File: src/rtl/ifc_fork_if.sv
// Bundle of the put port (x) and the two get ports (a, b) of ifc_fork.
// Handshake: a method fires on a cycle where its enable and its ready are both high; an enable without ready is ignored.
interface ifc_fork_if #(
   parameter int WIDTH = 1
);
   logic             x_en;
   logic [WIDTH-1:0] x_data;
   logic             x_rdy;
   logic             a_en;
   logic [WIDTH-1:0] a_data;
   logic             a_rdy;
   logic             b_en;
   logic [WIDTH-1:0] b_data;
   logic             b_rdy;

   modport slave (
      input  x_en, x_data, a_en, b_en,
      output x_rdy, a_data, a_rdy, b_data, b_rdy
   );

   modport master (
      output x_en, x_data, a_en, b_en,
      input  x_rdy, a_data, a_rdy, b_data, b_rdy
   );
endinterface

File: src/rtl/ifc_fork.sv
// Fan-out of one put stream into two independently drained FIFOs (index 0 feeds port a, index 1 feeds port b).
// A put lands in both FIFOs in the same cycle or in neither.
module ifc_fork #(
   parameter int WIDTH = 1,
   parameter int DEPTH = 2
) (
   input  logic        CLK,
   input  logic        RST_N,
   ifc_fork_if.slave   io
);
   localparam int PW = $clog2(DEPTH);
   localparam int CW = $clog2(DEPTH + 1);
   localparam logic [CW-1:0] FULL = CW'(DEPTH);

   logic [WIDTH-1:0] mem    [2][DEPTH];
   logic [PW-1:0]    wr_ptr [2];
   logic [PW-1:0]    rd_ptr [2];
   logic [CW-1:0]    count  [2];

   logic       put;
   logic       put_rdy;
   logic [1:0] get_en;
   logic [1:0] not_empty;
   logic [1:0] get;

   // Full is judged from the counts alone, so a same-cycle dequeue never opens the put port.
   assign put_rdy   = RST_N && (count[0] < FULL) && (count[1] < FULL);
   assign put       = io.x_en && put_rdy;
   assign get_en    = {io.b_en, io.a_en};
   assign not_empty = {(count[1] != '0), (count[0] != '0)};
   assign get       = get_en & not_empty;

   always_ff @(posedge CLK or negedge RST_N) begin
      if (!RST_N) begin
         for (int f = 0; f < 2; f++) begin
            wr_ptr[f] <= '0;
            rd_ptr[f] <= '0;
            count[f]  <= '0;
            for (int e = 0; e < DEPTH; e++) begin
               mem[f][e] <= '0;
            end
         end
      end else begin
         for (int f = 0; f < 2; f++) begin
            if (put) begin
               mem[f][wr_ptr[f]] <= io.x_data;
               wr_ptr[f]         <= wr_ptr[f] + 1'b1;
            end
            if (get[f]) begin
               rd_ptr[f] <= rd_ptr[f] + 1'b1;
            end
            if (put && !get[f]) begin
               count[f] <= count[f] + 1'b1;
            end else if (!put && get[f]) begin
               count[f] <= count[f] - 1'b1;
            end
         end
      end
   end

   assign io.x_rdy  = put_rdy;
   assign io.a_rdy  = not_empty[0];
   assign io.b_rdy  = not_empty[1];
   assign io.a_data = mem[0][rd_ptr[0]];
   assign io.b_data = mem[1][rd_ptr[1]];

endmodule

File: src/flat_wrapper.sv
// flat-port wrapper written by rule: the top's interface ports become plain ports
module ifc_fork_flat 
#(
   parameter int WIDTH = 1,
   parameter int DEPTH = 2
)
  (CLK, RST_N, io_x_en, io_x_data, io_a_en, io_b_en, io_x_rdy, io_a_data, io_a_rdy, io_b_data, io_b_rdy);
  ifc_fork_if #(.WIDTH(WIDTH)) io_i ();
  input  logic CLK;
  input  logic RST_N;
  input wire logic [$bits(io_i.x_en)-1:0] io_x_en;
  input wire logic [$bits(io_i.x_data)-1:0] io_x_data;
  input wire logic [$bits(io_i.a_en)-1:0] io_a_en;
  input wire logic [$bits(io_i.b_en)-1:0] io_b_en;
  output wire logic [$bits(io_i.x_rdy)-1:0] io_x_rdy;
  output wire logic [$bits(io_i.a_data)-1:0] io_a_data;
  output wire logic [$bits(io_i.a_rdy)-1:0] io_a_rdy;
  output wire logic [$bits(io_i.b_data)-1:0] io_b_data;
  output wire logic [$bits(io_i.b_rdy)-1:0] io_b_rdy;
  assign io_i.x_en = io_x_en;
  assign io_i.x_data = io_x_data;
  assign io_i.a_en = io_a_en;
  assign io_i.b_en = io_b_en;
  assign io_x_rdy = io_i.x_rdy;
  assign io_a_data = io_i.a_data;
  assign io_a_rdy = io_i.a_rdy;
  assign io_b_data = io_i.b_data;
  assign io_b_rdy = io_i.b_rdy;
  ifc_fork #(.WIDTH(WIDTH), .DEPTH(DEPTH)) u_core (.CLK(CLK), .RST_N(RST_N), .io(io_i));
endmodule
File: config.mk
export PLATFORM = ihp-sg13g2
export DESIGN_NAME = ifc_fork_flat
export DESIGN_NICKNAME = d
export VERILOG_FILES = /design/src/rtl/ifc_fork_if.sv /design/src/rtl/ifc_fork.sv /design/src/flat_wrapper.sv
export SDC_FILE = /design/constraint.sdc
export NUM_CORES = 1
export LEC_CHECK = 0
export ABC_AREA = 1
export BUFFER_PORTS_ARGS = -buffer_cell sg13g2_buf_4
export CORE_AREA = 18 18 81 84
export DETAILED_ROUTE_END_ITERATION = 16
export DIE_AREA = 0 0 99 102
export PLACE_DENSITY_LB_ADDON = 0.2
export SYNTH_ARGS = -nofsm -noshare
export SYNTH_HDL_FRONTEND = slang
export SYNTH_SLANG_ARGS = --single-unit
File: constraint.sdc
create_clock -name CLK -period 0.8 [get_ports CLK]
set_input_delay 0.08 -clock CLK [delete_from_list [all_inputs] [get_ports CLK]]
set_output_delay 0.08 -clock CLK [all_outputs]
set_load 0.005 [all_outputs]
# After elaboration in Yosys (flattened, before gate mapping)
# Index checks and enable logic that the tools add are counted.
# word_totals
inputBits,6
reg_bits,12
output_inout_bits,5
elab_cells,63
# classes
n_addsub,8
bitwise,5
n_mux,16
n_reduce_logical,16
order_cmp,8
# op_table
operator,n
logical AND 1 bit,9
greater-or-equal comparator 2 bit (second input constant),4
2-to-1 mux 1 bit,8
2-to-1 mux 2 bit,4
NOT 1 -> 2 bit,4
nonzero test 2 bit,4
adder 1 bit (second input constant),4
adder 2 x 1 -> 2 bit (second input constant),2
bitwise mux 2 bit,2
less-than comparator 2 x 1 -> 1 bit (second input constant),2
less-than comparator 2 bit (second input constant),2
subtractor 2 x 1 -> 2 bit (second input constant),2
zero test 1 bit,3
bitwise AND 2 bit,1
demux 1 bit (select 1 bit),2

# Logic depth before layout (Yosys ltp)
# Gate-level depths: netlist of run 1.
# logic_depth
ltp_word,8
ltp_mapped,8
mapped_depth_nobuf,8

# Worst setup path after synthesis of run 1
# No wires, ideal clock.
# synth_path
kind,register to register
start,register u_core.count[1] (netlist name)
end,register u_core.count[0] (netlist name)
period_less_slack_ns,0.727
arrival_time_ns,0.608
path_stages_with_launch,7
required_ns,0.681
n_path_buf,0
setup_ns,0.119
slack_ns,0.073
cell_sequence,dfrbpq_1 nor2_2 nand3_1 nand2_1 nand2_2 nand2_1 nand2_1
# synth_via
elab_chain_len,6
word_cells_on_any_way,11
classes_between,order compare (1); mux (1); bitwise (1); reduce/logical (8)
# synth_rtl
item,line,text
start: declaration,ifc_fork.sv:18,logic [CW-1:0] count [2];
start signal: indexed assignment,ifc_fork.sv:53,count[f] <= count[f] + 1'b1;
start signal: indexed assignment,ifc_fork.sv:55,count[f] <= count[f] - 1'b1;
less-than comparator 2 bit,ifc_fork.sv:27,assign put_rdy = RST_N && (count[0] < FULL) && (count[1] < FULL);
logical AND 1 bit,ifc_fork.sv:27,
logical AND 1 bit,ifc_fork.sv:28,assign put = io.x_en && put_rdy;
zero test 1 bit,ifc_fork.sv:54,end else if (!put && get[f]) begin
logical AND 1 bit,ifc_fork.sv:54,
nonzero test 2 bit (no line),n/a,
# Several ways; a longest one is shown, not always the timed one.
# A chain may end at the register's enable or synchronous reset.

# Worst setup path in the final report of run 1
# layout_path
start,register u_core.count[3] (netlist name)
end,register u_core.count[2] (netlist name)
# layout_via
elab_chain_len,7
word_cells_on_any_way,12
classes_between,order compare (1); mux (1); bitwise (1); reduce/logical (9)
# layout_rtl
item,line
less-than comparator 2 bit,ifc_fork.sv:27
logical AND 1 bit (2 in series),ifc_fork.sv:27
logical AND 1 bit,ifc_fork.sv:28
zero test 1 bit,ifc_fork.sv:54
logical AND 1 bit,ifc_fork.sv:54
nonzero test 2 bit (no line),n/a
# Several ways; a longest one is shown, not always the timed one.

==> run summary, run 1 <==
Status: finished with violations
Failing checks: negative setup slack
Ordered cell list for the critical path: nor2_2 -> nand2_2 -> nor2b_2 -> buf_2 -> nand2_2 -> nand2_2 -> nand2_2 -> nand2_2
Share of layout cells above drive strength 1: 41.67%
PwrDens: 1669 nW/um^2
Min setup slack post-route: -0.01802 ns
Crit. Startpoint: u_core.count[3]$_DFFE_PN0P_
Reg2reg start: u_core.count[3]$_DFFE_PN0P_
Synth Warn #: 1
Via/cell ratio: 5.000
Number of CTS-inserted buffers: 3
Switch Pwr: 0.6235 mW
Crit path buf inv count: 1
Most frequent cell after synthesis: nand2_1
TritonCTS clock tree: done
H-tree depth: 1
Synth area leader: dfrbpq_1
Initial core utilization: 25.97%
Worst EP required: 0.86 ns
FF-to-FF setup slack: -0.02 ns
Static leakage: 168.4 nW
Setup crit end kind: flip-flop
Fillers: 275
RSZ-0062 raised after global routing: yes
Drt pass-1 iters: 4
# DRC: 0
Synth top area share: 56.45%
Max Slew Vio Count: 0
Syn nets: 76
Synth Instances: 70
Hold Fails Final Rpt: 0
Nets: 104
Wirelength per Cell: 18.95 um
HPWL Detailed: 1.370 mm
Detailed Route Iter0 Violations: 24
Register area share after synthesis: 56.45%
Hold Path Origin: io_x_data
Flop pwr share: 56.1%
CP dominant cell by count: nand2_2
Startpoint Class: flip-flop
Layout area overhead: 34.32%
Peak supply drop: 0.007210 V
Netlist cell types: 11
Synth Area per Inst: 14.88 um^2
Cts hold-fix bufs: 0
Ranking of synthesized cells by area: dfrbpq_1 (56%), nand2_1 (16%), inv_1 (6.3%), a21oi_1 (5.2%), o21ai_1 (3.5%)
P_int: 1.710 mW
Antenna diodes: 0
CORE AREA: 4010 um^2
Final Cell Area: 1399 um^2
Post-synth top flop: dfrbpq_1
Die width: 99 um
Gr ovfl total: 0
Die H: 102 um
Max-fanout violation count: 0
Worst-path clk slew: 0.07 ns
#FFs+latches synth: 12
Global placement routability congestion: 0.4967
Most common library cells after synthesis: nand2_1 (23), dfrbpq_1 (12), inv_1 (12)
Gate power share: 35.4%
Detail Route Antenna Nets: 0
Minimum clock period: 0.8180 ns
Max transition margin: 90.89%
Overall Global Routing Usage: 2.847%
Setup slack at placement: -0.01701 ns
Total power: 2.334 mW
Slew @ Worst Pin: 0.2284 ns
Worst hold-check path type: in -> reg
Largest net degree at the start of global routing: 9
Vias post-DR: 480
CP delay by family, top: simple AND/OR/NAND/NOR gates
Endpoints failing setup: 4
Worst Path Max Fanout: 4
Post-Route Skew: 0.002877 ns
Critical setup path kind: reg -> reg
# rows: 17
Worst Path Arrival: 0.87 ns
Count of input and output buffers: 10
Detailed Route WL: 1.819 mm
Boundary pin count: 11
Max-cap violations: 0
Number of global-route vias before repair: 533
Net Sw Frac: 26.71%
CP max-delay cell: dfrbpq_2
Cell area after synthesis: 1041 um^2
Worst-Skew Late Latency: 0.17 ns
N_taps: 0
Clock Sinks: 12
Placed Area: 1230 um^2
Initial antenna violation count: 0
Clk buf depth: 2
Top achievable clock speed: 1222 MHz
Final Cycle Share: 102.3%
CP max stage delay: 0.21 ns
Clock power frac: 8.5%
Global-route wire length before repair: 3.052 mm
Die Area: 10,100 um^2
Clock Tree Root: buf_2
## state kept, by name, summed over array words and instances (netlist names)
signal,flops
u_core.count,4
u_core.rd_ptr,2
u_core.mem,4
u_core.wr_ptr,2
## logic make-up after synthesis
logic type | count (synthesis) | share of synthesized area (%)
AOI/OAI and AO/OA | 10 | 8.711
xor gates and xnor gates | 2 | 2.787
buffers and inverters | 12 | 6.272
DFF | 12 | 56.45
and+or+nand+nor | 34 | 25.78
## worst paths after layout
kind	endpoint	depth (start not counted)
setup / recovery	u_core.count[2]$_DFFE_PN0P_	8
hold / removal	u_core.mem[0]$_DFFE_PN0P_	3
setup reg to reg	u_core.count[2]$_DFFE_PN0P_	8
hold reg to reg	u_core.wr_ptr[0]$_DFFE_PN0P_	2
max in group asynchronous	u_core.rd_ptr[1]$_DFFE_PN0P_	2
min in group asynchronous	u_core.count[0]$_DFFE_PN0P_	1
## placed cells by master, fill, tap and decap left out, drive strengths merged
cell type  netlist  final
nor2             5      5
nand2           25     25
a21oi            6      6
inv             12     12
dfrbpq          12     12
xnor2            2      2
buf              0     26
nand3            3      3
nor2b            1      1
o21ai            4      4
## per-stage QoR
stage	setup TNS [ns]	std cells	utilization, %	hold WS (ns)
floorplan	0	70	-	0.1770
global placement	0	85	30.68	0.2543
detailed placement	-0.04745	85	30.68	0.2563
CTS	-0.05288	91	32.99	0.06401
global route	-0.5389	96	34.89	0.07026
finish	-0.04761	96	34.89	0.07186
## metal layers
| metal | vias to the layer above | track usage, % | wire length, um |
|---|---|---|---|
| Metal3 | 4 | 4.608 | 776 |
| Metal4 | 0 | 0 | 6 |
| Metal1 | 276 | - | - |
| Metal2 | 200 | 7.005 | 1036 |
| Metal5 | - | 0 | 0 |
## worst register-to-register path: cells and delay by family (launching register included)
kind | cells | stage delay (ns)
buf+inv | 1 | 0.11
flops | 1 | 0.21
simple gates | 7 | 0.40
## repair_timing
action,4_1_cts,5_1_grt
pin swaps,1,1
hold endpoints to repair,0,0
gates resized for setup,12,9
setup buffers,3,5
setup endpoints to repair,6,11
## power by group through the flow
stage	clock network, mW	registers [mW]	logic [mW]
after floorplan	0	1.30	0.385
after global placement	0	1.32	0.678
after detailed placement	0	1.32	0.684
after CTS	0.210	1.31	0.765
after global routing	0.232	1.33	0.930
final	0.198	1.31	0.827
## area by class of cell
cell class	count	area, um^2	area share [%]
timing repair buffer	23	261.3	18.68
multi-input combinational	46	451.8	32.30
clock buffer	3	27.22	1.946
inverter	12	67.13	4.799
sequential	12	591.5	42.28
(Power assumes the default switching activity.)
==> run 2: changes to the inputs <==
--- a/config.mk
+++ b/config.mk
@@ -5,7 +5,6 @@
 export SDC_FILE = /design/constraint.sdc
 export NUM_CORES = 1
 export LEC_CHECK = 0
-export ABC_AREA = 1
 export BUFFER_PORTS_ARGS = -buffer_cell sg13g2_buf_4
 export CORE_AREA = 18 18 81 84
 export DETAILED_ROUTE_END_ITERATION = 16
==> run summary, run 2 <==
Global-route wire length before repair: 2.534 mm (-17%)
Worst Path Max Fanout: 3 (-1)
Die Area: 10,100 um^2 (unchanged)
Multi-input gate area: 435.5 um^2 (-3.6%)
Most common library cells after synthesis: dfrbpq_1 (12), mux2_1 (6), xnor2_1 (5)
Highest-count cells in the layout ignoring fill and taps: buf_4 (10), dfrbpq_1 (10), mux2_1 (6)
Share of layout cells above drive strength 1: 29.41% (-12 points)
Final Cell Area: 1241 um^2 (-11%)
Boundary pin count: 11 (unchanged)
Max-cap violations: 0 (unchanged)
PwrDens: 1731 nW/um^2 (+3.8%)
Seq. cell area: 591.5 um^2 (unchanged)
Critical setup path kind: reg -> out
Die H: 102 um (unchanged)
Initial antenna violation count: 0 (unchanged)
Overall Global Routing Usage: 2.388% (-0.46 points)
Layout area overhead: 20.00%
Via/cell ratio: 5.500 (+10%)
Antenna diodes: 0 (unchanged)
Synth Instances: 51 (-27%)
Count of input and output buffers: 10 (unchanged)
Static leakage: 178.0 nW (+5.7%)
Worst-path clk slew: 0.07 ns (about the same)
Detail Route Antenna Nets: 0 (unchanged)
Min setup slack post-route: 0.06257 ns (+0.08059 ns)
Die width: 99 um (unchanged)
Cell area after synthesis: 1034 um^2 (-0.70%)
Gr ovfl total: 0 (unchanged)
Worst-Skew Late Latency: 0.17 ns (about the same)
DR WL Metal3: 611 um (-21%)
Cts hold-fix bufs: 0 (unchanged)
Ranking of synthesized cells by area: dfrbpq_1 (57%), mux2_1 (11%), xnor2_1 (7.0%), nand3_1 (2.6%), nor2b_1 (2.6%)
Slew @ Worst Pin: 0.1929 ns (-0.03548 ns)
Synth Area per Inst: 20.28 um^2 (+36%)
#FFs+latches synth: 12 (unchanged)
RSZ-0062 raised after global routing: no
WL Metal2: 836 um (-19%)
Register area share after synthesis: 56.84% (+0.40 points)
Top achievable clock speed: 1356 MHz (+11%)
Worst EP required: 0.72 ns (-0.14 ns)
H-tree depth: 1 (unchanged)
Number of CTS-inserted buffers: 3 (unchanged)
Vias post-DR: 374 (-22%)
Largest net degree at the start of global routing: 8 (-1)
Detailed Route WL: 1.454 mm (-20%)
Clock Sinks: 12 (unchanged)
Fillers: 273 (-0.73%)
Global placement routability congestion: 0.4575 (-7.9%)
TritonCTS clock tree: done
Startpoint Class: flip-flop
Worst Path Arrival: 0.66 ns (-0.21 ns)
Synth Warn #: 1 (unchanged)
Number of global-route vias before repair: 430 (-19%)
Final Core Density: 30.95% (-3.9 points)
Clk buf depth: 2 (unchanged)
Worst hold-check path type: in -> reg
Detailed Route Iter0 Violations: 23 (-4.2%)
CORE AREA: 4010 um^2 (unchanged)
Minimum clock period: 0.7374 ns (-0.08059 ns)
Worst hold slack: 0.09384 ns (+0.02198 ns)
Post-synth top flop: dfrbpq_1
Netlist cell types: 18 (+7)
Postcts setup bufs: 0 (-3)
# DRC: 0 (unchanged)
Synth top area share: 56.84% (+0.40 points)
Peak supply drop: 0.007971 V (+11%)
Hold Fails Final Rpt: 0 (unchanged)
Biggest regs: u_core.count x4, u_core.mem x4
Setup slack at placement: 0.08748 ns (+0.1045 ns)
Drt pass-1 iters: 3 (-1)
N_taps: 0 (unchanged)
Nets: 76 (-27%)
Max-fanout violation count: 0 (unchanged)
Metal4 WL post-DR: 6 um (unchanged)
Setup crit end kind: output port
Post-Route Skew: 0.001448 ns (-0.001429 ns)
Final Cycle Share: 92.18% (-10 points)
Synth area leader: dfrbpq_1
Status: complete, no violations
Syn nets: 57 (-25%)
Max transition margin: 92.31% (+1.4 points)
Setup_tns: 0 ns (+0.04761 ns)
# rows: 17 (unchanged)
Placed Area: 1208 um^2 (-1.8%)
Most frequent cell after synthesis: dfrbpq_1
Endpoints failing setup: 0 (-4)
Clock Tree Root: buf_2
Initial core utilization: 25.79% (-0.18 points)
Wirelength per Cell: 21.38 um (+13%)
Max Slew Vio Count: 0 (unchanged)
-- run 2: path summary, 6_finish.rpt --
kind	startpoint	depth (start not counted)	end	slack, ns
worst max register to register	u_core.count[1]$_DFFE_PN0P_	3	u_core.mem[1]$_DFFE_PN0P_	0.07
max in group asynchronous	RST_N	2	u_core.rd_ptr[0]$_DFFE_PN0P_	0.46
worst min-delay path	io_b_en	3	u_core.rd_ptr[0]$_DFFE_PN0P_	0.09
worst min register to register	u_core.rd_ptr[1]$_DFFE_PN0P_	1	u_core.rd_ptr[1]$_DFFE_PN0P_	0.30
worst max-delay path	u_core.count[1]$_DFFE_PN0P_	3	io_b_rdy	0.06
min in group asynchronous	RST_N	2	u_core.mem[3]$_DFFE_PN0P_	0.27
-- run 2: per-stage QoR --
step / cells / power [mW]
after detailed placement: 65 / 1.981
after floorplan: 51 / 1.687
after global routing: 68 / 2.269
final: 68 / 2.149
after global placement: 65 / 1.978
after CTS: 68 / 2.168
-- run 2: kinds of logic (layout without fill, tap and decap cells) --
family	after synthesis	in the layout	synth area share, %
flip-flops	12	12	56.84
multiplexers	6	6	10.53
AND/OR/NAND/NOR	20	20	18.77
AO/OA/AOI/OAI	5	5	4.386
buffers and inverters	2	19	1.053
XOR/XNOR	6	6	8.421
-- run 2: repair_timing --
item	4_1_cts	5_1_grt
endpoints found under the hold margin	0	0
endpoints found under the setup margin	0	2
gates resized for setup	0	3
-- run 2: area by class of cell --
| type | count | area share (%) |
|---|---|---|
| repair buffers | 14 | 14.18 |
| multi-input cells | 37 | 35.09 |
| flip-flops and latches | 12 | 47.66 |
| clock buffers | 3 | 2.193 |
| inverters | 2 | 0.8772 |
-- run 2: critical path, stage by stage, from the launching register on --
cell      delay (ns)
dfrbpq_2        0.20
buf_1           0.09
or2_1           0.12
buf_4           0.08
-- run 2: per-layer routing --
metal	GRT usage, %	vias to the layer above	share of wire (%)
Metal2	6.394	154	57
Metal3	3.456	4	42
Metal5	0	-	0
Metal1	-	216	-
Metal4	0	0	0.41
-- run 2: power breakdown --
| group | switching [mW] | internal (mW) |
|---|---|---|
| sequential | 0.112 | 1.20 |
| combinational | 0.213 | 0.428 |
| clock | 0.119 | 0.0752 |
==> run 3: changes to the inputs <==
--- a/config.mk
+++ b/config.mk
@@ -9,6 +9,7 @@
 export CORE_AREA = 18 18 81 84
 export DETAILED_ROUTE_END_ITERATION = 16
 export DIE_AREA = 0 0 99 102
+export MAX_ROUTING_LAYER = Metal4
 export PLACE_DENSITY_LB_ADDON = 0.2
 export SYNTH_ARGS = -nofsm -noshare
 export SYNTH_HDL_FRONTEND = slang
==> run summary, run 3 (synthesis gave the netlist of run 2 again) <==
Status: complete, no violations
H-tree depth: 1 (unchanged)
Flop pwr share: 61.2% (about the same)
Setup_tns: 0 ns (unchanged)
Worst-Skew Late Latency: 0.16 ns (about the same)
Max transition margin: 92.49% (+0.18 points)
Nets: 76 (unchanged)
Count of input and output buffers: 10 (unchanged)
Via/cell ratio: 5.471 (-0.53%)
TritonCTS clock tree: done
Detail Route Antenna Nets: 0 (unchanged)
RSZ-0062 raised after global routing: no
Max Slew Vio Count: 0 (unchanged)
PwrDens: 1728 nW/um^2 (-0.17%)
Peak supply drop: 0.007933 V (-0.48%)
Die Area: 10,100 um^2 (unchanged)
# DRC: 0 (unchanged)
Post-Route Skew: 0.0005303 ns (-0.0009177 ns)
Final Cycle Share: 91.95% (-0.23 points)
Setup crit end kind: output port
Minimum clock period: 0.7356 ns (-0.001868 ns)
Detailed Route Iter0 Violations: 24 (+4.3%)
Hold Fails Final Rpt: 0 (unchanged)
Slew @ Worst Pin: 0.1884 ns (-0.004575 ns)
Initial core utilization: 25.79% (unchanged)
Share of layout cells above drive strength 1: 29.41% (unchanged)
CORE AREA: 4010 um^2 (unchanged)
Post-Place Cells: 65 (unchanged)
Die width: 99 um (unchanged)
Drt pass-1 iters: 3 (unchanged)
Postcts setup bufs: 0 (unchanged)
Global-route wire length before repair: 2.520 mm (-0.55%)
Worst-path clk slew: 0.06 ns (about the same)
FF-to-FF setup slack: 0.07 ns (about the same)
Overall Global Routing Usage: 3.283% (+0.89 points)
Vias post-DR: 372 (-0.53%)
Layout area overhead: 20.00% (unchanged)
Max-fanout violation count: 0 (unchanged)
P_int: 1.705 mW (about the same)
N_taps: 0 (unchanged)
Worst hold-check path type: in -> reg
Gate power share: 29.9% (about the same)
Global placement routability congestion: 0.5632 (+23%)
Fin cells: 68 (unchanged)
Worst Path Max Fanout: 3 (unchanged)
Worst Path Arrival: 0.66 ns (about the same)
Worst EP required: 0.72 ns (about the same)
Startpoint Class: flip-flop
Net Sw Frac: 20.52% (-0.14 points)
Cts hold-fix bufs: 0 (unchanged)
Post-CTS sizing: 0 (unchanged)
Critical setup path kind: reg -> out
Largest net degree at the start of global routing: 8 (unchanged)
Highest-count cells in the layout ignoring fill and taps: buf_4 (10), dfrbpq_1 (10), mux2_1 (6)
Max-cap violations: 0 (unchanged)
Total power: 2.145 mW (-0.17%)
Clock Tree Root: buf_2
Initial antenna violation count: 0 (unchanged)
Wirelength per Cell: 21.37 um (about the same)
Endpoints failing setup: 0 (unchanged)
Static leakage: 178.0 nW (unchanged)
# rows: 17 (unchanged)
Clock Sinks: 12 (unchanged)
Antenna diodes: 0 (unchanged)
Top achievable clock speed: 1360 MHz (+0.25%)
Switch Pwr: 0.4402 mW (-0.86%)
Clk buf depth: 2 (unchanged)
Number of global-route vias before repair: 433 (+0.70%)
Detailed Route WL: 1.453 mm (about the same)
Boundary pin count: 11 (unchanged)
Number of CTS-inserted buffers: 3 (unchanged)
Clock power frac: 9.0% (about the same)
Gr ovfl total: 0 (unchanged)
Die H: 102 um (unchanged)
Biggest regs: u_core.count x4, u_core.mem x4
## run 3: cell counts in the layout (fill, tap and decap cells not counted)
Identical to the previous run, type by type.
## run 3: final cells by class
cell class              count  area (um^2)
fillers                   273         2769
clock buffers               3        27.22
flip-flops and latches     12        591.5
multi-input cells          37        435.5
repair buffers             14        176.0
inverters                   2        10.89
## run 3: metal layers
layer	GRT usage (%)	wire length, um
Metal2	6.347	841
Metal3	3.456	605
Metal4	0	6
Metal5	-	0
## run 3: path summary, 6_finish.rpt
path                                              startpoint                            to  cells after the start
worst max register to register   u_core.count[1]$_DFFE_PN0P_     u_core.mem[3]$_DFFE_PN0P_                      3
min in group asynchronous                              RST_N     u_core.mem[3]$_DFFE_PN0P_                      2
max in group asynchronous                              RST_N  u_core.rd_ptr[0]$_DFFE_PN0P_                      2
worst min-delay path                                 io_b_en  u_core.rd_ptr[0]$_DFFE_PN0P_                      3
worst max-delay path             u_core.count[1]$_DFFE_PN0P_                      io_b_rdy                      3
worst min register to register  u_core.rd_ptr[1]$_DFFE_PN0P_  u_core.rd_ptr[1]$_DFFE_PN0P_                      1
## run 3: through the flow
stage / hold slack, ns / area, um^2 / utilization, % / setup WS [ns]
floorplan: 0.1770 / 1034 / - / 0.08330
global placement: 0.2673 / 1208 / 30.14 / 0.08903
detailed placement: 0.2725 / 1208 / 30.14 / 0.08748
CTS: 0.09023 / 1236 / 30.81 / 0.02115
global route: 0.07374 / 1241 / 30.95 / 0.001613
finish: 0.09434 / 1241 / 30.95 / 0.06444
## run 3: critical path, cell delays in order, from the launching register on
cell and delay, ns:
dfrbpq_2 0.20, buf_1 0.09, or2_1 0.12, buf_4 0.08
## run 3: power by group through the flow
stage / clock, mW / combinational (mW) / sequential, mW
5_1_grt: 0.228 / 0.708 / 1.33
4_1_cts: 0.200 / 0.654 / 1.31
3_5_place_dp: 0 / 0.649 / 1.33
2_1_floorplan: 0 / 0.379 / 1.31
3_3_place_gp: 0 / 0.644 / 1.33
6_report: 0.192 / 0.640 / 1.31
